**config.mk**
```make
export PLATFORM = ihp-sg13g2
export DESIGN_NAME = sm83_clock_gen
export DESIGN_NICKNAME = d
export VERILOG_FILES = /design/src/rtl/sm83_clock_gen.sv
export SDC_FILE = /design/constraint.sdc
export NUM_CORES = 1
export LEC_CHECK = 0
export BUFFER_PORTS_ARGS = -buffer_cell sg13g2_buf_2
export CORE_UTILIZATION = 40
export CTS_CLUSTER_DIAMETER = 200
export DETAILED_ROUTE_END_ITERATION = 16
export GPL_TIMING_DRIVEN = 0
export PLACE_DENSITY_LB_ADDON = 0.3
export RECOVER_POWER = 50
export SETUP_SLACK_MARGIN = 0.3
export SYNTH_ARGS = -nofsm -noshare
export SYNTH_HDL_FRONTEND = slang
export SYNTH_SLANG_ARGS = --single-unit
```
**constraint.sdc**
```tcl
create_clock -name CLK -period 1.8 [get_ports CLK]
set_input_delay 0.09 -clock CLK [delete_from_list [all_inputs] [get_ports CLK]]
set_output_delay 0.09 -clock CLK [all_outputs]
set_load 0.01 [all_outputs]
```
**src/rtl/sm83_clock_gen.sv**
```systemverilog
// SM83 master-clock phase generator: derives CLK1..CLK9 from an 8x master clock,
// sequences power-up reset, and freezes phases on M-cycle boundaries for HALT/STOP.
module sm83_clock_gen #(
  parameter int unsigned STABLE_CYC = 16,
  parameter int unsigned RST_MCYC   = 4
) (
  input  logic CLK,
  input  logic nRESET,
  input  logic OSC_STABLE,
  input  logic OSC_ENA,
  input  logic CLK_ENA,
  input  logic WAKE,
  output logic CLK1,
  output logic CLK2,
  output logic CLK3,
  output logic CLK4,
  output logic CLK5,
  output logic CLK6,
  output logic CLK7,
  output logic CLK8,
  output logic CLK9,
  output logic SYNC_RESET,
  output logic RUNNING
);

  localparam logic [7:0] STABLE_LIM = 8'(STABLE_CYC);
  localparam logic [7:0] MCYC_LIM   = 8'(RST_MCYC);

  typedef enum logic [2:0] {
    S_WAIT_OSC = 3'd0,
    S_RST_RUN  = 3'd1,
    S_RUN      = 3'd2,
    S_HOLD     = 3'd3,
    S_STOP     = 3'd4
  } state_e;

  state_e      state_q, state_d;
  logic [2:0]  ph_q, ph_d;
  logic [7:0]  stab_q, stab_d;
  logic [7:0]  mcyc_q, mcyc_d;
  logic [8:0]  clk_q, clk_d;
  logic        sync_q, sync_d;
  logic        run_q, run_d;

  // Bit k-1 of the result is CLKk for the given phase.
  function automatic logic [8:0] phase_decode(input logic [2:0] ph);
    logic [8:0] d;
    d[0] = (ph <= 3'd3);
    d[1] = (ph >= 3'd4);
    d[2] = (ph >= 3'd2) && (ph <= 3'd5);
    d[3] = (ph >= 3'd6) || (ph <= 3'd1);
    d[4] = (ph >= 3'd1) && (ph <= 3'd4);
    d[5] = (ph >= 3'd5) || (ph == 3'd0);
    d[6] = (ph >= 3'd3) && (ph <= 3'd6);
    d[7] = (ph[1:0] == 2'd0);
    d[8] = (ph[1:0] != 2'd0);
    return d;
  endfunction

  // Next-state, counter and output decode logic.
  always_comb begin
    state_d = state_q;
    ph_d    = ph_q;
    stab_d  = stab_q;
    mcyc_d  = mcyc_q;
    sync_d  = sync_q;
    case (state_q)
      S_WAIT_OSC: begin
        if (!OSC_STABLE) begin
          stab_d = 8'd0;
        end else if (stab_q + 8'd1 == STABLE_LIM) begin
          stab_d  = 8'd0;
          ph_d    = 3'd0;
          // After a STOP wake-up the core is not reset again.
          state_d = sync_q ? S_RST_RUN : S_RUN;
        end else begin
          stab_d = stab_q + 8'd1;
        end
      end
      S_RST_RUN: begin
        ph_d = ph_q + 3'd1;
        if (ph_q == 3'd7) begin
          if (mcyc_q + 8'd1 == MCYC_LIM) begin
            mcyc_d  = 8'd0;
            sync_d  = 1'b0;
            state_d = S_RUN;
          end else begin
            mcyc_d = mcyc_q + 8'd1;
          end
        end else begin
          mcyc_d = mcyc_q;
        end
      end
      S_RUN: begin
        ph_d = ph_q + 3'd1;
        if (ph_q == 3'd7) begin
          if (!OSC_ENA) begin
            state_d = S_STOP;
          end else if (!CLK_ENA) begin
            state_d = S_HOLD;
          end else begin
            state_d = S_RUN;
          end
        end else begin
          state_d = S_RUN;
        end
      end
      S_HOLD: begin
        ph_d = 3'd0;
        if (CLK_ENA) begin
          state_d = S_RUN;
        end else begin
          state_d = S_HOLD;
        end
      end
      S_STOP: begin
        ph_d = 3'd0;
        if (WAKE) begin
          state_d = S_WAIT_OSC;
          stab_d  = 8'd0;
        end else begin
          state_d = S_STOP;
        end
      end
      default: begin
        state_d = S_WAIT_OSC;
        ph_d    = 3'd0;
        stab_d  = 8'd0;
        mcyc_d  = 8'd0;
        sync_d  = 1'b1;
      end
    endcase
    run_d = (state_d == S_RST_RUN) || (state_d == S_RUN);
    if (run_d) begin
      clk_d = phase_decode(ph_d);
    end else begin
      clk_d = 9'd0;
    end
  end

  // State and output registers with synchronous active-low reset.
  always_ff @(posedge CLK) begin
    if (!nRESET) begin
      state_q <= S_WAIT_OSC;
      ph_q    <= 3'd0;
      stab_q  <= 8'd0;
      mcyc_q  <= 8'd0;
      clk_q   <= 9'd0;
      sync_q  <= 1'b1;
      run_q   <= 1'b0;
    end else begin
      state_q <= state_d;
      ph_q    <= ph_d;
      stab_q  <= stab_d;
      mcyc_q  <= mcyc_d;
      clk_q   <= clk_d;
      sync_q  <= sync_d;
      run_q   <= run_d;
    end
  end

  assign CLK1       = clk_q[0];
  assign CLK2       = clk_q[1];
  assign CLK3       = clk_q[2];
  assign CLK4       = clk_q[3];
  assign CLK5       = clk_q[4];
  assign CLK6       = clk_q[5];
  assign CLK7       = clk_q[6];
  assign CLK8       = clk_q[7];
  assign CLK9       = clk_q[8];
  assign SYNC_RESET = sync_q;
  assign RUNNING    = run_q;

endmodule
```
After elaboration in Yosys (flattened, before gate mapping). Cells that the tools add are included.

Equality and inequality tests: 12. Add/sub/neg operators: 3. Multiplexer cells: 23. Magnitude comparators: 11. Reductions and logical operators: 17. Bitwise operators: 2.

Operators by type and width (count): $mux W8 (5); $mux W3 (9); $pmux W8 S3 (1); $add A8 B1 Y8 const B (2); $pmux W8 S2 (1); $pmux W3 S5 (1); $eq A3 B2 Y1 const B (3); $ge A3 B3 Y1 const B (3); $le A3 B3 Y1 const B (3); $eq A8 B3 Y1 const B (1); $eq A8 B5 Y1 const B (1); $eq A3 B1 Y1 const B (2); $eq A3 B3 Y1 const B (2); $ge A3 B2 Y1 const B (2); $logic_not A3 Y1 (2); $ne A2 B2 Y1 const B (3); $pmux W3 S2 (1); $reduce_and A2 Y1 (3); $reduce_or A4 Y1 (1); $add A3 B1 Y3 const B (1); $ge A3 B1 Y1 const B (1); $le A3 B1 Y1 const B (1); $le A3 B2 Y1 const B (1); $logic_and A1 B1 Y1 (3); 10 further kinds (15).

Register bits after elaboration: 33. Word-level logic and storage cells: 75. Bits of input ports: 6. Output and inout port bits: 11.

Logic depth before layout (Yosys ltp). Gate-level depths: netlist of run 1.

Depth in word-level cells: 8. Depth in mapped cells: 7.

Worst setup path after synthesis of run 1. OpenSTA, ideal clock, no wires.

Path type: reg2reg. From: register stab_q[1]. To: register clk_q[2]. Data required time: 1.674 ns. Cell stages (with the launch flop): 7. Path slack: 0.621 ns. Data arrival time: 1.053 ns. Path through: dfrbpq_1 > and4_2 > nand4_1 > a22oi_1 > nand4_1 > buf_4 > nor3_2.

Word-level cells in the longest chain between the ends: 8. Elaborated cells between the ends (all ways): 15.

Ends and longest elaborated chain: start, declared (line 39) `logic [7:0] stab_q, stab_d;`; start signal, assigned (line 154) `stab_q <= stab_d;`; $add A8 B1 Y8 * (line 71) `end else if (stab_q + 8'd1 == STABLE_LIM) begin`; $eq A8 B5 Y1 * (line 71); $mux W3 (line 71); $mux W3 (line 69) `if (!OSC_STABLE) begin`; $pmux W3 S5 (line 67) `case (state_q)`; $eq A3 B1 Y1 or $eq A3 B2 Y1 (tied branches) (line 133) `run_d = (state_d == S_RST_RUN) || (state_d == S_RUN);`; $logic_or A1 B1 Y1 (line 133); $reduce_and A2 Y1 (no line); end signal, assigned (line 156) `clk_q <= clk_d;`; end, declared (line 41) `logic [8:0] clk_q, clk_d;`.

Mark *: on every way between the ends. The rest lies on a longest branch, timed or not. A chain may end at the register's enable or synchronous reset.

Worst setup path in the final report of run 1.
From: register ph_q[2]. To: register clk_q[1].

Word-level cells in the longest chain between the ends: 6. Elaborated cells between the ends (all ways): 13.

Ends and longest elaborated chain: start, declared (line 38) `logic [2:0] ph_q, ph_d;`; start signal, assigned (line 153) `ph_q <= ph_d;`; parallel branches: the longest is 6 deep, another holds $add A3 B1 Y3.

Several ways; the timed one is not identified.

==> key figures, run 1 <==
Synthesis
  – Count leader, synth: dfrbpq_1
  – Syn. warnings: 1
  – Average instance area after synthesis: 15.68 um2
  – Post-Syn Instances: between 200 and 250
  – Largest family of logic cells by synthesized area: simple AND/OR/NAND/NOR gates
  – Most instantiated cells after synthesis: dfrbpq_1, nor2_1, a21oi_1
  – Synth area leader: dfrbpq_1
  – Synth cell types: 30
  – Main synth FF type: dfrbpq_1
  – Xor-xnor portion of the synthesized cell area: 0.03967
  – Simple-gate share of the synthesized area: 0.2942
  – Yosys top cell area share: 0.4909
  – Seq cells post-synth: 33
  – Synth area leaders: dfrbpq_1, nor2_1, a21oi_1
  – Compound-cell area share of the yosys netlist: 0.1217
  – Seq/Total Area, Yosys: 0.4909
  – Mapped Area: approximately 3300 um2
  – Multiplexer area fraction after synthesis: 0

Routing
  – Post-Route WL: 5272 um
  – Post-route DRC: 0
  – Routed via count: 1,539
  – DRT iter0 DRCs: 99
  – DR pass1 iterations: 4
  – Antenna-violating nets left: 0
  – Vias per cell: 5.419
  – Post-DR wirelength/cell: 18.56 um

Global route
  – Vias in the first global route: 1,520
  – Initial antenna violation count: 0
  – GRT Overall Usage: 0.05124
  – Pin count of the biggest net entering global routing: 9
  – GRT overflow: 0
  – Global-route wire length before repair: 8978 um

Power and ir drop
  – Static Leakage: about 260 nW
  – Peak supply drop: 2279 uV
  – Pwr dens: about 360 nW/um2

Clock tree
  – Htree depth: 3
  – Hold-fix buffers, CTS: 0
  – Clk sinks: 33
  – Worst-path clk slew: 40 ps
  – Worst-Skew Late Latency: 230 ps
  – CTS root buffer: buf_4
  – Clk buf depth: 2
  – TritonCTS clock tree: built
  – Total CTS buffers: 9

Finish
  – Share of cells above drive strength 1: 0.08803
  – Layout area overhead: 17.91%
  – Final net count: between 200 and 300
  – Layout fillers: 496
  – ANT cells: 0

Floorplanning
  – DIE WIDTH: 125.7 um
  – Tap cells: 0
  – Die height: 125.7 um
  – IO Pins: 17
  – Std-Cell Rows: 23
  – Initial Util: 0.4198
  – Core ar.: 7845 um2
  – Die area: 15,810 um2

Job
  – Max-cap violations: 0

Status
  – Status: complete, no violations

STA
  – Worst Tran Pin Value: 235.1 ps
  – Max-fanout violation count: 0
  – Tcrit/Tclk final: 0.7834
  – Layout Skew: 5.401 ps
  – Max Slew Vio Count: 0
  – Hold_ws: between 60 and 70 ps
  – Fmax: 709.1 MHz
  – Final Setup Violations: 0
  – Period minus WS final: around 1400 ps
  – Slew headroom: 0.9062
  – RSZ-0062 raised after global routing: true
  – TNS Setup: 0 ps
  – Setup ws final: 389.8 ps
  – Hold Vio Cnt, Final: 0

Placed design
  – Hpwl dp: 3902 um
  – Pre-CTS WS: 301.6 ps
  – Gpl congestion: 0.4491
  – Port bufs: 16

Critical path
  – Data required, critical path: 1910 ps
  – Max FO, Critical Path: 8
  – Critical path arrival: ~1500 ps
  – CP Class: register to register
  – Critical Path End Type: register
  – Startpoint types: register

Hold path
  – Hold crit path type: primary input to register
[where the power goes]
part | switching [mW] | internal [mW] | total, mW
clock | 0.186 | 0.195 | 0.380
combinational | 0.0182 | 0.00729 | 0.0255
sequential | 0.00193 | 0.990 | 0.992
[per-stage QoR]
| stage | total power, mW | utilization | cells | cell area [um2] |
|---|---|---|---|---|
| after floorplan | 1.019 | - | 242 | 3525 |
| after global placement | 1.028 | 0.4679 | 258 | 3671 |
| after detailed placement | 1.028 | 0.4743 | 265 | 3721 |
| after CTS | 1.414 | 0.4968 | 282 | 3897 |
| after global routing | 1.453 | 0.4949 | 284 | 3883 |
| final | 1.398 | 0.4949 | 284 | 3883 |
[critical path, cell delays in order, from the launching register on]
cell and delay, ps:
dfrbpq_1 200, buf_1 110, buf_1 190, nand3_1 120
buf_1 120, nor2_1 90, a22oi_1 80, nand4_1 60
buf_4 100, buf_1 160, nor2_1 70
[cell type report]
class                      count  area [um2]  share of cell area
timing repair buffer          26       197.8             0.05093
buffer                         7       97.98             0.02523
inverter                      10       54.43             0.01402
multi-input combinational    159        1508              0.3883
tie                           33       239.5             0.06168
sequential                    33        1617              0.4164
clock inverter                 7       38.10            0.009813
clock buffer                   9       130.6             0.03364
[cells by family (layout without fill, tap and decap cells)]
family	after synthesis	in the layout
AO/OA/AOI/OAI	43	43
XOR/XNOR	9	9
buffers and inverters	17	59
flip-flops	33	33
other	1	33
AND/OR/NAND/NOR	107	107
[routing by layer]
metal   track usage  vias up  share of wire  wire, um
Metal1            -      858              -         -
Metal2       0.1361      650           0.55      2898
Metal3      0.07640       31           0.43      2267
Metal4            0        0          0.020       106
Metal5            0        -              0         0
[registers in the layout, summed over array words and instances (netlist names)]
signal,count
ph_q,3
RUNNING,1
clk_q,9
mcyc_q,8
state_q,3
SYNC_RESET,1
stab_q,8
[path summary, 6_finish.rpt]
kind / startpoint / cells after the start / slack, ps / to
setup reg to reg: ph_q[2] / 10 / 390 / clk_q[1]
hold / removal: nRESET / 2 / 70 / SYNC_RESET
setup / recovery: ph_q[2] / 10 / 390 / clk_q[1]
hold reg to reg: mcyc_q[7] / 1 / 310 / mcyc_q[7]
[timing repair]
action,4_1_cts,5_1_grt
setup buffers,1,2
endpoints found under the setup margin,6,15
pin swaps,1,1
resized for setup,0,1
endpoints found under the hold margin,0,0
[layout by cell type (no fill, tap or decap), types with 5 or more instances in the layout]
| master | count |
|---|---|
| inv_1 | 17 |
| buf_1 | 24 |
| buf_4 | 11 |
| nor2b_1 | 7 |
| nor3_1 | 7 |
| nand4_1 | 10 |
| nand2_1 | 13 |
| dfrbpq_1 | 33 |
| xor2_1 | 7 |
| tiehi | 33 |
| nor2_1 | 31 |
| nand3_1 | 9 |
| and2_1 | 8 |
| a21oi_1 | 20 |
| o21ai_1 | 19 |
| buf_2 | 5 |
Power figures use the tool's default switching activity.
==> run 2, diff against run 1 <==
Clock period 1.8 ns to 1.4 ns, I/O delays scaled along.
==> run 2 against run 1 <==
  * Routed wire length is 22% higher
  * Global-route usage is 0.66 points higher
  * Utilization is 8.6 points higher
  * Total power is 29% higher
  * Design area is 17% higher
  * Non-clock buffer count is 34 higher
  * Worst setup slack worse by 200 ps
  * Hold slack better by 2.3 ps
  * Cell count is 12% higher
  * Via count is 14% higher
  * Largest cell class is now multi-input gates
==> key figures, run 2 (same netlist as run 1, synthesis figures left out) <==
Clock tree
  – Htree depth: 3
  – CTS root buffer: buf_4
  – Worst-path clk slew: ~40 ps
  – Total CTS buffers: 9
  – Clk sinks: 33
  – TritonCTS clock tree: built
  – Clk buf depth: 2
  – Worst-Skew Late Latency: 230 ps

Hold path
  – Cells on Worst Hold Path: 2
  – Worst Hold End: SYNC_RESET
  – Hold crit path type: primary input to register
  – Hold Startpoint: nRESET

STA
  – RSZ-0062 raised after global routing: true
  – Fmax: 827.6 MHz
  – TNS Setup: 0 ps
  – Max-fanout violation count: 0
  – Slew headroom: 0.9144
  – Tcrit/Tclk final: 0.8631
  – Period minus WS final: 1208 ps
  – Worst Tran Pin Value: 214.5 ps
  – Setup ws final: 191.6 ps
  – Max Slew Vio Count: 0
  – Layout Skew: 4.612 ps
  – Final Setup Violations: 0
  – Hold Vio Cnt, Final: 0

Finish
  – ANT cells: 0
  – Non-Filler Instances: about 320
  – Layout area overhead: 38.29%
  – Final net count: 319
  – Largest registers: clk_q: 9 flops, mcyc_q: 8 flops, stab_q: 8 flops
  – Commonest non-fill, non-tap cell in the layout: buf_1
  – Top reg by flops: clk_q
  – Commonest cells after routing, fill and taps aside: buf_1, tiehi, dfrbpq_1
  – Share of cells above drive strength 1: 0.2642
  – Number of flip-flops in the largest register: 9

Job
  – Max-cap violations: 0

Global route
  – Global-route wire length before repair: 10,180 um
  – GRT Overall Usage: 0.05786
  – GRT overflow: 0
  – Initial antenna violation count: 0
  – Vias in the first global route: ~1,700
  – Pin count of the biggest net entering global routing: 9

Critical path
  – Critical Path End Type: register
  – R2R depth: 8
  – Startpoint types: register
  – Reg2Reg Launch Point: state_q[1]
  – FF-to-FF End: stab_q[7]
  – R2R Setup Slk: between 150 and 200 ps
  – Max FO, Critical Path: 8
  – Critical path arrival: 1310 ps
  – CP startpoint: state_q[1]
  – CP Class: register to register
  – Data required, critical path: 1500 ps

Floorplanning
  – DIE WIDTH: 125.7 um
  – Die height: 125.7 um
  – IO Pins: 17
  – Core ar.: 7845 um2
  – Die area: 15,810 um2
  – Initial Util: 0.4198
  – Tap cells: 0
  – Std-Cell Rows: 23

Power and ir drop
  – Static Leakage: 229.9 nW
  – Psw: 262.8 uW
  – Int Pwr: 1.538 mW
  – Peak supply drop: 2311 uV
  – Power share of the clock group: 0.269
  – Comb power frac: 0.023
  – Sequential power share: 0.709
  – Pwr dens: 395.5 nW/um2
  – Sw Share: 0.1459

Routing
  – Post-DR wirelength/cell: 20.27 um
  – DR pass1 iterations: 4
  – DRT iter0 DRCs: 144
  – Post-Route WL: between 6000 and 7000 um
  – Vias per cell: around 5.5
  – Antenna-violating nets left: 0
  – Post-route DRC: 0
  – Routed via count: 1,760

Placed design
  – Pre-CTS WS: -90.62 ps
  – Gpl congestion: around 0.45
  – Port bufs: 16
  – Hpwl dp: 4067 um
  – # placed instances: 265

Status
  – Status: complete, no violations
-- run 2: final cells by class --
cell class                 count  area (um2)
tie                           33       239.5
buffer                         7       116.1
fill                         447        3291
sequential                    33        1635
clock inverter                 7       38.10
timing repair buffer          60       694.9
multi-input combinational    159        1646
inverter                      10       54.43
clock buffer                   9       130.6
-- run 2: routing by layer --
| metal | up-vias | routed length (um) | part of all wire | global-route usage |
|---|---|---|---|---|
| Metal1 | 932 | - | - | - |
| Metal5 | - | 27 | 0.0042 | 0 |
| Metal4 | 5 | 221 | 0.034 | 0.001811 |
| Metal2 | 771 | 3689 | 0.57 | 0.1591 |
| Metal3 | 52 | 2509 | 0.39 | 0.08092 |
-- run 2: power groups by stage --
stage | Clock [mW] | Sequential [mW] | Combinational, mW
4_1_cts | 0.503 | 1.28 | 0.0373
3_3_place_gp | 0 | 1.29 | 0.0311
5_1_grt | 0.540 | 1.27 | 0.0469
6_report | 0.484 | 1.28 | 0.0410
2_1_floorplan | 0 | 1.29 | 0.0198
3_5_place_dp | 0 | 1.29 | 0.0321
-- run 2: worst max path at each step --
stage | slack [ps] | cells after the start | endpoint
finish | 190 | 8 | stab_q[7]
detailed placement | -90 | 7 | clk_q[2]
CTS | 260 | 7 | clk_q[2]
floorplan | 250 | 6 | clk_q[2]
global route | 110 | 8 | mcyc_q[5]
global placement | 80 | 6 | clk_q[6]
-- run 2: repair_timing --
item                                    CTS  global route
hold buffers                              0             0
setup buffers                            25            12
gates resized for setup                  42            36
endpoints found under the setup margin   33            33
pin swaps                                28            28
-- run 2: through the flow --
stage                     hold slack (ps)  area (um2)  utilization  power [mW]
final                               67.51        4554       0.5805       1.801
after global routing                59.04        4554       0.5805       1.861
after CTS                           54.49        4287       0.5465       1.815
after detailed placement            283.3        3727       0.4750       1.324
after global placement              298.7        3676       0.4685       1.323
after floorplan                     135.4        3531            -       1.311
-- run 2: critical path, cell delays in order (launching register included) --
cell and delay, ps:
dfrbpq_1 180, buf_8 80, buf_16 70, nor2_1 150, buf_1 130, nand3_1 100, buf_4 110, a21o_2 180
nor2_1 80
